===== config.mk =====
export PLATFORM = ihp-sg13g2
export DESIGN_NAME = gpio_irq_controller
export DESIGN_NICKNAME = d
export VERILOG_FILES = /design/src/rtl/gpio_irq_controller.sv
export SDC_FILE = /design/constraint.sdc
export NUM_CORES = 1
export LEC_CHECK = 0
export BUFFER_PORTS_ARGS = -buffer_cell sg13g2_buf_2
export CAP_MARGIN = 30
export CORE_ASPECT_RATIO = 0.8
export CORE_MARGIN = 20
export CORE_UTILIZATION = 48
export CTS_CLUSTER_DIAMETER = 200
export DETAILED_ROUTE_END_ITERATION = 10
export PLACE_DENSITY = 0.76
export SYNTH_ARGS = -nofsm -noshare
export SYNTH_HDL_FRONTEND = slang
export SYNTH_SLANG_ARGS = --single-unit

===== constraint.sdc =====
create_clock -name clk -period 2.95 [get_ports clk]
set_clock_uncertainty 0.2 [all_clocks]
set_input_delay 0.1475 -clock clk [delete_from_list [all_inputs] [get_ports clk]]
set_output_delay 0.1475 -clock clk [all_outputs]
set_load 0.01 [all_outputs]

===== src/rtl/gpio_irq_controller.sv =====
// ============================================================================
// Module   : gpio_irq_controller
// Function : GPIO edge-enable config, pending latch, round-robin IRQ req/ack
// Revision : 1.0  initial release
// ============================================================================
`default_nettype none

module gpio_irq_controller #(
    parameter int WIDTH = 16,
    parameter int ID_W  = 4
) (
    input  logic              clk,
    input  logic              reset,
    input  logic [WIDTH-1:0]  edge_in,
    output logic [WIDTH-1:0]  rising_edge,
    output logic [WIDTH-1:0]  falling_edge,
    input  logic              cfg_we,
    input  logic              cfg_re,
    input  logic [1:0]        cfg_addr,
    input  logic [WIDTH-1:0]  cfg_wdata,
    output logic [WIDTH-1:0]  cfg_rdata,
    output logic              irq_req,
    output logic [ID_W-1:0]   irq_id,
    input  logic              irq_ack
);

    localparam logic [1:0] c_ST_IDLE = 2'd0;
    localparam logic [1:0] c_ST_REQ  = 2'd1;
    localparam logic [1:0] c_ST_GAP  = 2'd2;

    localparam logic [1:0] c_ADDR_RISE = 2'd0;
    localparam logic [1:0] c_ADDR_FALL = 2'd1;
    localparam logic [1:0] c_ADDR_MASK = 2'd2;
    localparam logic [1:0] c_ADDR_PEND = 2'd3;

    localparam logic [WIDTH-1:0] c_ONE_HOT0 = {{(WIDTH-1){1'b0}}, 1'b1};

    logic [1:0]        r_state;
    logic [1:0]        w_next_state;
    logic [WIDTH-1:0]  r_rise;
    logic [WIDTH-1:0]  r_fall;
    logic [WIDTH-1:0]  r_mask;
    logic [WIDTH-1:0]  r_pend;
    logic [ID_W-1:0]   r_ptr;
    logic [ID_W-1:0]   r_irq_id;
    logic [WIDTH-1:0]  r_rdata;

    logic [WIDTH-1:0]  w_eligible;
    logic              w_any;
    logic [ID_W-1:0]   w_sel;
    logic [ID_W:0]     w_sum;
    logic              w_req;
    logic              w_load;
    logic              w_ack;
    logic [WIDTH-1:0]  w_w1c;
    logic [WIDTH-1:0]  w_ack_clr;

    assign w_eligible = r_pend & r_mask;
    assign w_any      = |w_eligible;

    // Descending scan so the smallest offset from the pointer wins.
    always_comb begin
        w_sel = '0;
        w_sum = '0;
        for (int i = WIDTH - 1; i >= 0; i--) begin
            w_sum = {1'b0, r_ptr} + (ID_W + 1)'(i);
            if (w_sum >= (ID_W + 1)'(WIDTH))
                w_sum = w_sum - (ID_W + 1)'(WIDTH);
            if (w_eligible[w_sum[ID_W-1:0]])
                w_sel = w_sum[ID_W-1:0];
        end
    end

    // FSM state register
    always_ff @(posedge clk or negedge reset) begin
        if (!reset)
            r_state <= c_ST_IDLE;
        else
            r_state <= w_next_state;
    end

    // FSM next state
    always_comb begin
        w_next_state = r_state;
        case (r_state)
            c_ST_IDLE: if (w_any) w_next_state = c_ST_REQ;
            c_ST_REQ:  if (irq_ack) w_next_state = c_ST_GAP;
            c_ST_GAP:  w_next_state = c_ST_IDLE;
            default:   w_next_state = c_ST_IDLE;
        endcase
    end

    // FSM outputs
    always_comb begin
        w_req  = (r_state == c_ST_REQ);
        w_load = (r_state == c_ST_IDLE) && w_any;
        w_ack  = (r_state == c_ST_REQ) && irq_ack;
    end

    assign w_w1c     = (cfg_we && cfg_addr == c_ADDR_PEND) ? cfg_wdata : '0;
    assign w_ack_clr = w_ack ? (c_ONE_HOT0 << r_irq_id) : '0;

    always_ff @(posedge clk or negedge reset) begin
        if (!reset) begin
            r_rise   <= '0;
            r_fall   <= '0;
            r_mask   <= '0;
            r_pend   <= '0;
            r_ptr    <= '0;
            r_irq_id <= '0;
            r_rdata  <= '0;
        end else begin
            if (cfg_we) begin
                case (cfg_addr)
                    c_ADDR_RISE: r_rise <= cfg_wdata;
                    c_ADDR_FALL: r_fall <= cfg_wdata;
                    c_ADDR_MASK: r_mask <= cfg_wdata;
                    default:     ;
                endcase
            end
            // New edges always win over W1C and ack clears.
            r_pend <= (r_pend & ~(w_w1c | w_ack_clr)) | edge_in;
            if (cfg_re) begin
                case (cfg_addr)
                    c_ADDR_RISE: r_rdata <= r_rise;
                    c_ADDR_FALL: r_rdata <= r_fall;
                    c_ADDR_MASK: r_rdata <= r_mask;
                    default:     r_rdata <= r_pend;
                endcase
            end
            if (w_load)
                r_irq_id <= w_sel;
            if (w_ack)
                r_ptr <= (r_irq_id == ID_W'(WIDTH - 1)) ? '0 : r_irq_id + 1'b1;
        end
    end

    assign rising_edge  = r_rise;
    assign falling_edge = r_fall;
    assign cfg_rdata    = r_rdata;
    assign irq_req      = w_req;
    assign irq_id       = r_irq_id;

endmodule

`default_nettype wire


======== After elaboration in Yosys (flattened, before gate mapping) ========
Index checks and enable logic that the tools add are counted.
cells by class
  reductions and logical operators ........ 10
  bitwise logic cells ..................... 5
  equality and inequality tests ........... 7
  add/subtract/negate cells ............... 32
  shift operators ......................... 1
  multiplexer cells ....................... 71
  $lt $le $gt $ge ......................... 32
operators with widths
  cell                                                                number
  two-way mux 4 bit                                                   33
  less-than comparator 4 x 5 -> 1 bit (second input constant)         16
  greater-or-equal comparator 5 bit (second input constant)           15
  binary-select mux 1 bit (select 4 bit)                              16
  subtractor 4 x 1 -> 4 bit (second input constant)                   16
  case mux 16 bit (3 select lines)                                    1
  adder 4 x 4 -> 5 bit (second input constant)                        8
  bitwise AND 16 bit                                                  2
  two-way mux 16 bit                                                  2
  OR 16 bit                                                           2
  adder 4 x 3 -> 5 bit (second input constant)                        4
  two-way mux 1 bit                                                   16
  inverter 16 bit                                                     1
  OR reduction 16 bit                                                 1
  left shift 1 x 4 -> 16 bit (first input constant)                   1
  adder 4 x 2 -> 5 bit (second input constant)                        2
  AND reduction 2 bit                                                 4
  adder 4 x 1 -> 5 bit (second input constant)                        1
  greater-or-equal comparator 4 x 5 -> 1 bit (second input constant)  1
  adder 4 x 1 -> 4 bit (second input constant)                        1
  == test 2 x 1 -> 1 bit (second input constant)                      2
  == test 2 bit (second input constant)                               2
  == test 4 bit (second input constant)                               1
  zero test 2 bit                                                     2
  other kinds (5)                                                     8
storage, ports and cells
  input bits .............................. 39
  register bits ........................... 90
  output and inout bits ................... 53

======== Longest topological paths before layout ========
Gate-level depths: netlist (run 1).
  word-level depth ........................ 21
  depth in mapped cells ................... 13
  mapped depth without buffers ............ 9

======== Worst setup path after synthesis (run 1) ========
Ideal clock, no wire load.
  path type ............................... register -> register
  start ................................... register r_ptr[1]
  end ..................................... register r_irq_id[0] (netlist: irq_id[0])
  clock period less this slack ............ 1.933 ns
  cell stages (with the launch flop) ...... 12
  data arrival time ....................... 1.595 ns
  setup slack ............................. 1.017 ns
  setup time .............................. 0.139 ns
  cell sequence ........................... dfrbpq_1 > buf_16 > and2_2 > xnor2_1 > buf_4 > mux2_1 > mux4_1 > mux2_2 > o21ai_1 > mux2_1 > nand4_1 > a221oi_1
between the ends
  longest elaborated chain between the ends .. 21
  elaborated cells on any way between the ends .. 111
  classes of those cells .................. add/sub (31); order compare (16); mux (64)
RTL lines
  element                                                                         line    RTL
  start, declared                                                                 44      logic [ID_W-1:0] r_ptr;
  start signal, assigned                                                          134     r_ptr <= (r_irq_id == ID_W'(WIDTH - 1)) ? '0 : r_irq_id + 1'b1;
  adder 4 x 4 -> 5 bit                                                            66      w_sum = {1'b0, r_ptr} + (ID_W + 1)'(i);
  subtractor 4 x 1 -> 4 bit or greater-or-equal comparator 5 bit (tied branches)  68, 67
  two-way mux 4 bit                                                               67      if (w_sum >= (ID_W + 1)'(WIDTH))
  binary-select mux 1 bit (select 4 bit)                                          69      if (w_eligible[w_sum[ID_W-1:0]])
  two-way mux 1 bit (not written as such)                                         69
  two-way mux 4 bit (15 in series)                                                69
  two-way mux 4 bit *                                                             69
  end signal, assigned                                                            132     r_irq_id <= w_sel;
  end, declared                                                                   45      logic [ID_W-1:0] r_irq_id;
Every way passes the cells marked *; elsewhere a longest branch is shown, timed or not. The select of a mux whose other input is x is not followed.
A chain may end at the register's enable or synchronous reset.

======== Worst setup path in the final report (run 1) ========
  start ................................... register r_ptr[2]
  end ..................................... register r_irq_id[0] (netlist: irq_id[0])
The elaborated chain is that of the path after synthesis.

==> results of run 1 <==
## through the flow
step / instance area [µm²] / std cells / hold slack [ns] / utilization / setup slack [ns]
global route: 15000 / 882 / 0.129 / 0.592 / 0.266
CTS: 15000 / 882 / 0.118 / 0.592 / 0.491
global placement: 13400 / 805 / 0.108 / 0.526 / 0.579
finish: 15000 / 882 / 0.115 / 0.592 / 0.384
floorplan: 12700 / 701 / 0.0443 / - / 1.02
detailed placement: 13400 / 805 / 0.109 / 0.526 / 0.499
## routing by layer
layer / vias up / GRT usage
Metal5: - / 0.00426
Metal4: 21 / 0.00519
Metal3: 273 / 0.173
Metal2: 2952 / 0.220
Metal1: 3051 / -
## layout by cell type (no fill, tap or decap)
cell type,n
nor3_1,11
a21o_1,10
and3_1,3
nand3b_1,6
buf_2,92
inv_1,29
or2_1,17
dfrbpq_1,90
nor4_2,1
a22oi_1,12
nor2b_1,8
mux4_1,52
nand3_1,21
o21ai_1,43
nand2_1,54
nand2b_1,20
mux2_1,108
inv_4,1
and2_2,1
nor2_2,1
nor2_1,38
nand4_1,12
inv_8,1
and2_1,26
a21oi_1,35
nor4_1,4
xor2_1,1
xnor2_1,12
buf_8,1
inv_2,2
buf_1,74
buf_16,16
or3_1,2
dlygate4sd3_1,54
a221oi_1,20
nand2_2,1
mux2_2,2
or4_1,1
## power by group through the flow
stage,combinational [mW],sequential (mW),clock [mW]
2_1_floorplan,3.25,2.10,0
3_3_place_gp,3.98,2.15,0
3_5_place_dp,4.01,2.16,0
4_1_cts,4.08,2.15,1.21
5_1_grt,4.45,2.17,1.25
6_report,4.21,2.15,1.20
## state kept, by name (all words and copies together) (netlist names)
register and cells:
cfg_rdata 16, falling_edge 16, irq_id 4, r_mask 16
r_pend 16, r_ptr 4, r_state 2, rising_edge 16
## kinds of logic (layout without fill, tap and decap cells)
logic type / after synthesis / after routing
DFF: 90 / 90
muxes: 162 / 162
buffers and inverters: 89 / 270
xor gates and xnor gates: 13 / 13
AOI/OAI and AO/OA: 120 / 120
and+or+nand+nor: 227 / 227
## worst min path at each step
stage	startpoint	to	slack (ns)	depth (start not counted)
5_1_grt	cfg_rdata[8]	cfg_rdata[8]	0.13	1
2_1_floorplan	reset	cfg_rdata[0]	0.04	0
4_1_cts	cfg_rdata[8]	cfg_rdata[8]	0.12	1
6_report	cfg_rdata[8]	cfg_rdata[8]	0.11	1
3_3_place_gp	cfg_rdata[14]	cfg_rdata[14]	0.11	1
3_5_place_dp	cfg_rdata[5]	cfg_rdata[5]	0.11	1
## repair_timing
item,4_1_cts,5_1_grt
hold buffers,54,0
endpoints found under the hold margin,72,0
setup endpoints to repair,0,0
resized for setup,0,0
## layout make-up
type	instances	share of cell area
Clock buffer	17	0.0499
Inverter	27	0.0112
Timing Repair Buffer	220	0.150
Clock inverter	6	0.00217
Sequential cell	90	0.293
Multi-Input combinational cell	522	0.493
==> flow_summary_export.csv, run 1 <==
group,metric,value,unit
drt,antenna_left,0,
drt,drt-total-wl,30.9,mm
critical_path,critPathKind,"register to register",
cells_and_area,fillers,1274,
cts,htree_levels,4,
drt,drtPass1Iterations,4,
critical_path,critical-path-top-delay-family,"compound AO/OA/AOI/OAI gates",
drt,vias,6297,
logic_synthesis,ys_ff_latch,90,
logic_synthesis,syn-num-nets,740,
cts,cts.sinks,90,
cells_and_area,antenna_cells,0,
drt,highest_layer,"Metal5",
logic_synthesis,synth_mux_area_frac,0.313,
place,dp_hpwl,24.2,mm
drt,drc,0,
critical_path,cp-endpoint,"irq_id[0]",
cells_and_area,drive_gt1_frac,0.135,
critical_path,path_cells,"buf_1 -> buf_1 -> nand3b_1 -> a21oi_1 -> nor4_2 -> a22oi_1 -> a21oi_1 -> o21ai_1 -> mux2_1 -> nand4_1 -> a221oi_1",
pwr,combinationalPowerShare,0.557,
pwr,p_sw,2.83,mW
pwr,p_leak,766,nW
grt,grt_pass1_wl,46.3,mm
critical_path,regToRegSetupSlack,0.38,ns
drt,vias_per_cell,7.14,
cells_and_area,multiInputGateArea,7410,µm²
grt,grt_start_max_net_pins,17,
pwr,power_density,503,nW/µm²
timing,slew_viol_final,0,
timing,period_share,0.870,
timing,min_period,2.57,ns
cells_and_area,seq_area,4410,µm²
critical_path,ff2ff_path_depth,11,
timing,maxSlewHeadroom,0.822,
critical_path,slowest_stage,"a22oi_1",
cts,cts_buffers,17,
outcome,violations,"max-fanout violations",
drt,drt-metal2-wl,14.1,mm
critical_path,critPathLaunch,"r_ptr[2]",
grt,grt_antenna_before_repair,0,
logic_synthesis,yosys.area.top_type,"dfrbpq_1",
grt,grt_pass1_vias,6476,
timing,tightest_slew,0.446,ns
logic_synthesis,yosysSeqAreaShare,0.347,
floorplan,initial_utilization,0.501,
logic_synthesis,synthTopCellsByArea,"dfrbpq_1, mux4_1, mux2_1",
floorplan,core_area,25400,µm²
floorplan,dieHeight,185,µm
run,drv_cap,0,
grt,overflow,0,
critical_path,r2r-end,"irq_id[0]",
pwr,power.total,7.56,mW
cts,cts_tree,"built",
critical_path,end_kind,"register",
timing,setup_viol,0,
cts,cts_root_buffer,"buf_8",
cts,clk_pin_slew,0.03,ns
logic_synthesis,yosysTopAreaCellShare,0.347,
logic_synthesis,synth.distinct_cells,38,
critical_path,path_depth,11,
floorplan,tap_cells,0,
logic_synthesis,synth_area,12700,µm²
floorplan,io_pins,92,
critical_path,cpPeakStageDelay,0.31,ns
drt,avgRoutedWirePerCell,35.1,µm
pwr,peakVddDrop,0.00820,V
floorplan,dieArea,41200,µm²
timing,setup_tns,0,ns
critical_path,required,2.90,ns
cts,insertion_delay,0.30,ns
logic_synthesis,synth-xor-area-share,0.0149,
critical_path,path_buf_inv,2,
cts,post-cts-setup-buffers,0,
timing,grt_setup_unrepaired,"no",
drt,route.metal3.wl,14.8,mm
grt,track_usage,0.0995,
cells_and_area,area_delta_synth_final,18.3,%
pwr,seqPwrFrac,0.284,
logic_synthesis,synth_comb_area_leader,"multiplexers",
logic_synthesis,yosys_most_used_dff,"dfrbpq_1",
timing,fmax,390,MHz
critical_path,r2r_start,"r_ptr[2]",
place,place_congestion,0.603,
floorplan,die_x,222,µm
logic_synthesis,syn_avg_cell_area,18.1,µm²
logic_synthesis,ys.warnings.count,1,
place,port_buffers,91,
pwr,clock_power_share,0.159,
drt,wl_metal4,1.53,mm
logic_synthesis,synth-simple-area-share,0.156,
hold_path,holdCritPathClass,"register to register",
outcome,outcome,"finished, violations left",
logic_synthesis,synthTopCellsByCount,"mux2_1, dfrbpq_1, nand2_1",
timing,hold_viol_final,0,
timing,drv_fanout,1,
logic_synthesis,synth.most_common_cell,"mux2_1",
logic_synthesis,synth_compound_area_frac,0.0988,
critical_path,crit_arrival,2.52,ns
floorplan,num_rows,37,
critical_path,crit_fanout,8,
pwr,p_sw_frac,0.374,
cts,clockBufferDepth,2,
cells_and_area,finalNetCount,917,
drt,drt_iter0_markers,422,
pwr,internal_power,4.73,mW
critical_path,worst_setup_path_start_kind,"register",
logic_synthesis,synthCells,701,
No activity file was read; power rests on OpenSTA's default activity.
==> run 2, diff against run 1 <==
Settings changed: RECOVER_POWER from default to 50.
==> run 2 against run 1 <==
The flow still finishes with violations (max-fanout violations). Final cell count is the same. Global-route usage is the same. Register-to-register slack lost 0.03 ns.
==> flow_summary_export.csv, run 2 (same netlist as run 1, synthesis figures left out) <==
group,metric,value,unit
drt,vias,6312,
pwr,peakVddDrop,0.00821,V
pwr,p_leak,763,nW
timing,hold_viol_final,0,
timing,setup_viol,0,
timing,drv_fanout,1,
grt,grt_pass1_vias,6476,
cells_and_area,final_cell_mix,"buf_1, mux2_1, dfrbpq_1",
cts,htree_levels,4,
floorplan,dieHeight,185,µm
critical_path,critPathKind,"register to register",
cts,cts.sinks,90,
hold_path,holdCritPathClass,"register to register",
floorplan,io_pins,92,
grt,grt_antenna_before_repair,0,
cts,clockBufferDepth,2,
drt,drt_iter0_markers,454,
timing,grt_setup_unrepaired,"no",
critical_path,end_kind,"register",
place,port_buffers,91,
cells_and_area,layout_commonest_cell,"buf_1",
drt,drc,0,
critical_path,slowest_stage,"a22oi_1",
grt,grt_start_max_net_pins,17,
cts,clk_pin_slew,0.03,ns
outcome,violations,"max-fanout violations",
timing,min_period,2.59,ns
timing,fmax,385,MHz
cells_and_area,finalNonFillerCells,882,
cts,cts_buffers,17,
critical_path,cpPeakStageDelay,0.32,ns
critical_path,crit_arrival,2.55,ns
timing,setup_tns,0,ns
cells_and_area,seq_area,4410,µm²
drt,vias_per_cell,7.16,
cells_and_area,antenna_cells,0,
pwr,power_density,505,nW/µm²
floorplan,dieArea,41200,µm²
critical_path,path_cells,"buf_1 -> buf_1 -> nand3b_1 -> a21oi_1 -> nor4_2 -> a22oi_1 -> a21oi_1 -> o21ai_1 -> mux2_1 -> nand4_1 -> a221oi_1",
cells_and_area,multiInputGateArea,7410,µm²
drt,drt-total-wl,30.9,mm
critical_path,crit_fanout,8,
grt,track_usage,0.0995,
place,place_congestion,0.603,
timing,maxSlewHeadroom,0.819,
cells_and_area,drive_gt1_frac,0.0760,
outcome,outcome,"finished, violations left",
critical_path,worst_setup_path_start_kind,"register",
grt,grt_pass1_wl,46.3,mm
cells_and_area,finalNetCount,917,
cts,cts_tree,"built",
timing,tightest_slew,0.454,ns
drt,antenna_left,0,
place,dp_hpwl,24.2,mm
floorplan,core_area,25400,µm²
run,drv_cap,0,
critical_path,required,2.90,ns
cells_and_area,fillers,1311,
drt,avgRoutedWirePerCell,35.0,µm
timing,period_share,0.879,
floorplan,initial_utilization,0.501,
cells_and_area,area_delta_synth_final,17.5,%
grt,overflow,0,
timing,setup_slack,0.355,ns
place,pre_cts_slack,0.499,ns
floorplan,num_rows,37,
floorplan,die_x,222,µm
cts,cts_root_buffer,"buf_8",
cts,insertion_delay,0.30,ns
place,dp.cells,805,
timing,slew_viol_final,0,
cts,ctsResizeCount,0,
drt,drtPass1Iterations,4,
floorplan,tap_cells,0,
run 2: cell type report:
type	instances	area share
multi-input cells	522	0.496
repair buffers	220	0.145
clock inverters	6	0.00219
inverters	27	0.0113
flip-flops and latches	90	0.295
clock buffers	17	0.0502
run 2: metal layers:
layer | routed length, µm | up-vias | GRT usage
Metal1 | - | 3057 | -
Metal2 | 14100 | 2969 | 0.220
Metal3 | 14900 | 258 | 0.173
Metal4 | 1460 | 28 | 0.00519
Metal5 | 440 | - | 0.00426
run 2: stage by stage:
stage               instance area [µm²]  utilization  hold WS, ns  power, mW
floorplan                         12700            -       0.0443       5.35
global placement                  13400        0.526        0.108       6.14
detailed placement                13400        0.526        0.109       6.17
CTS                               15000        0.592        0.118       7.44
global route                      14900        0.588        0.128       7.84
finish                            14900        0.588        0.116       7.54
run 2: worst max-delay path: cells and delay by family, from the launching register on:
family | cells | cell delay, ns
flops | 1 | 0.28
compound gates | 5 | 0.83
buf+inv | 2 | 0.41
simple gates | 3 | 0.58
mux | 1 | 0.15
run 2: worst paths after layout:
check | slack [ns] | end | depth (start not counted) | startpoint
max | 0.36 | irq_id[0] | 11 | r_ptr[2]
min | 0.12 | cfg_rdata[14] | 1 | cfg_rdata[14]
max reg2reg | 0.36 | irq_id[0] | 11 | r_ptr[2]
min reg2reg | 0.12 | cfg_rdata[14] | 1 | cfg_rdata[14]
max in group asynchronous | 1.41 | r_pend[10] | 5 | reset
min in group asynchronous | 0.33 | cfg_rdata[3] | 2 | reset
run 2: timing repair:
action | CTS | global route
endpoints found under the hold margin | 72 | 0
hold buffers | 54 | 0
endpoints found under the setup margin | 0 | 0
setup buffers | 0 | 0
run 2: report_power, final:
part	internal [mW]	switching, mW
clock	0.817	0.383
combinational	1.93	2.27
sequential	1.96	0.186
total	4.70	2.84
==> run 3, diff against run 2 <==
Settings changed: CORE_UTILIZATION 48 to 65, PLACE_DENSITY 0.76 to 0.95.
==> run 3 against run 2 <==
The flow still finishes with violations (max-fanout violations). Non-clock buffer count shrank 6. Count of clock-buffer cells in the layout unchanged. Maximum frequency down 0.10%. Combinational power grew 3%. Final cell count fell by 0.68%. Global-route usage increased by 5.1 points. Die area shrank 21%. Register-to-register slack hardly changed. Via count is 15% higher. Routed wire length up 19%. Flip-flop and latch count unchanged. Largest power group unchanged. Highest routed layer unchanged.
==> flow_summary_export.csv, run 3 (same netlist as run 1, synthesis figures left out) <==
group,metric,value,unit
cells_and_area,layout_commonest_cell,"buf_1",
cts,clockBufferDepth,2,
place,port_buffers,91,
drt,drtPass1Iterations,5,
timing,setup_viol,0,
critical_path,critPathKind,"register to register",
pwr,p_sw_frac,0.393,
pwr,combinationalPowerShare,0.560,
timing,slew_viol_final,0,
place,dp.cells,802,
grt,grt_antenna_before_repair,0,
cells_and_area,area_delta_synth_final,17.0,%
cells_and_area,final_cell_mix,"buf_1, mux2_1, dfrbpq_1",
hold_path,hold_depth,3,
pwr,internal_power,4.69,mW
critical_path,crit_arrival,2.56,ns
critical_path,cpPeakStageDelay,0.26,ns
drt,drt-total-wl,36.8,mm
place,place_congestion,0.661,
floorplan,core_area,18900,µm²
run,drv_cap,0,
timing,setup_tns,0,ns
floorplan,dieHeight,165,µm
cells_and_area,drive_gt1_frac,0.0765,
cts,cts_root_buffer,"buf_8",
hold_path,min-delay-start,"cfg_addr[1]",
critical_path,ff2ff_path_depth,12,
place,dp_hpwl,24.9,mm
timing,fmax,385,MHz
cts,cts.sinks,90,
floorplan,dieArea,32400,µm²
critical_path,path_cells,"buf_1 -> buf_1 -> nand3b_1 -> a21oi_1 -> nor4_2 -> a22oi_1 -> buf_1 -> a21oi_1 -> o21ai_1 -> mux2_1 -> nand4_1 -> a221oi_1",
place,pre_cts_slack,0.455,ns
grt,grt_pass1_wl,54.1,mm
outcome,violations,"max-fanout violations",
floorplan,initial_utilization,0.673,
drt,drt_iter0_markers,1052,
floorplan,tap_cells,0,
cts,ctsResizeCount,0,
pwr,p_leak,394,nW
hold_path,hold_end,"cfg_rdata[6]",
critical_path,r2r-end,"irq_id[0]",
timing,drv_fanout,1,
critical_path,required,2.91,ns
cts,cts_buffers,17,
timing,tightest_slew,0.472,ns
timing,grt_setup_unrepaired,"no",
timing,hold_viol_final,0,
cts,htree_levels,4,
outcome,outcome,"finished, violations left",
pwr,power_density,520,nW/µm²
critical_path,r2r_start,"r_ptr[2]",
critical_path,cpMostUsedCell,"buf_1",
grt,overflow,0,
critical_path,worst_setup_path_start_kind,"register",
hold_path,holdCritPathClass,"input port to register",
pwr,seqPwrFrac,0.280,
critical_path,end_kind,"register",
cts,clk_pin_slew,0.03,ns
drt,vias,7275,
drt,avgRoutedWirePerCell,42.0,µm
timing,period_share,0.880,
cells_and_area,finalNetCount,911,
pwr,peakVddDrop,0.0119,V
grt,track_usage,0.151,
critical_path,crit_fanout,8,
timing,setup_slack,0.353,ns
drt,antenna_left,0,
floorplan,num_rows,32,
drt,vias_per_cell,8.30,
grt,grt_start_max_net_pins,17,
drt,drc,0,
cells_and_area,antenna_cells,0,
floorplan,die_x,196,µm
critical_path,slowest_stage,"dfrbpq_1",
pwr,clock_power_share,0.160,
grt,grt_pass1_vias,6942,
cells_and_area,finalNonFillerCells,876,
cts,cts_tree,"built",
pwr,p_sw,3.04,mW
cts,insertion_delay,0.31,ns
floorplan,io_pins,92,
timing,maxSlewHeadroom,0.812,
critical_path,regToRegSetupSlack,0.35,ns
timing,min_period,2.60,ns
run 3: power by group through the flow:
stage	Sequential (mW)	Clock, mW	Combinational (mW)
CTS	2.15	1.21	4.15
finish	2.17	1.24	4.33
global placement	2.13	0	3.87
floorplan	2.10	0	3.25
global route	2.18	1.28	4.51
detailed placement	2.15	0	4.03
run 3: worst max-delay path by stage:
stage             start   endpoint  slack [ns]  cells after the start
2_1_floorplan  r_ptr[1]  irq_id[0]        1.02                     11
3_3_place_gp   r_ptr[2]  irq_id[0]        0.63                     12
3_5_place_dp   r_ptr[2]  irq_id[0]        0.45                     12
4_1_cts        r_ptr[2]  irq_id[0]        0.42                     12
5_1_grt        r_ptr[2]  irq_id[0]        0.21                     12
6_report       r_ptr[2]  irq_id[0]        0.35                     12
run 3: area by class of cell:
class	instances	area (µm²)
clock inverters	6	32.7
multi-input cells	522	7410
clock buffers	17	749
repair buffers	214	2090
flip-flops and latches	90	4410
fillers	646	4010
inverters	27	169
run 3: what timing repair did:
action,4_1_cts,5_1_grt
setup endpoints to repair,0,0
hold buffers,51,0
hold endpoints to repair,69,0
setup buffers,0,0
run 3: per-layer routing:
metal   vias to the layer above  track usage  wire [µm]
Metal1                     3037            -          -
Metal2                     3377        0.377      15700
Metal3                      803        0.215      14900
Metal4                       58       0.0353       5710
Metal5                        -      0.00278        508
run 3: metrics by stage:
step           utilization  hold slack, ns  cell area [µm²]  total power, mW
2_1_floorplan            -          0.0443            12700             5.35
3_3_place_gp         0.707           0.108            13300             6.00
3_5_place_dp         0.707           0.110            13300             6.18
4_1_cts              0.792         0.00215            15000             7.51
5_1_grt              0.787          0.0328            14900             7.97
6_report             0.787          0.0322            14900             7.73
run 3: critical path, delay by kind of cell (launching register included):
family	cells	cell delay [ns]
AO/OA/AOI/OAI	5	0.67
flip-flops	1	0.26
multiplexers	1	0.15
AND/OR/NAND/NOR	3	0.54
buffers and inverters	3	0.63
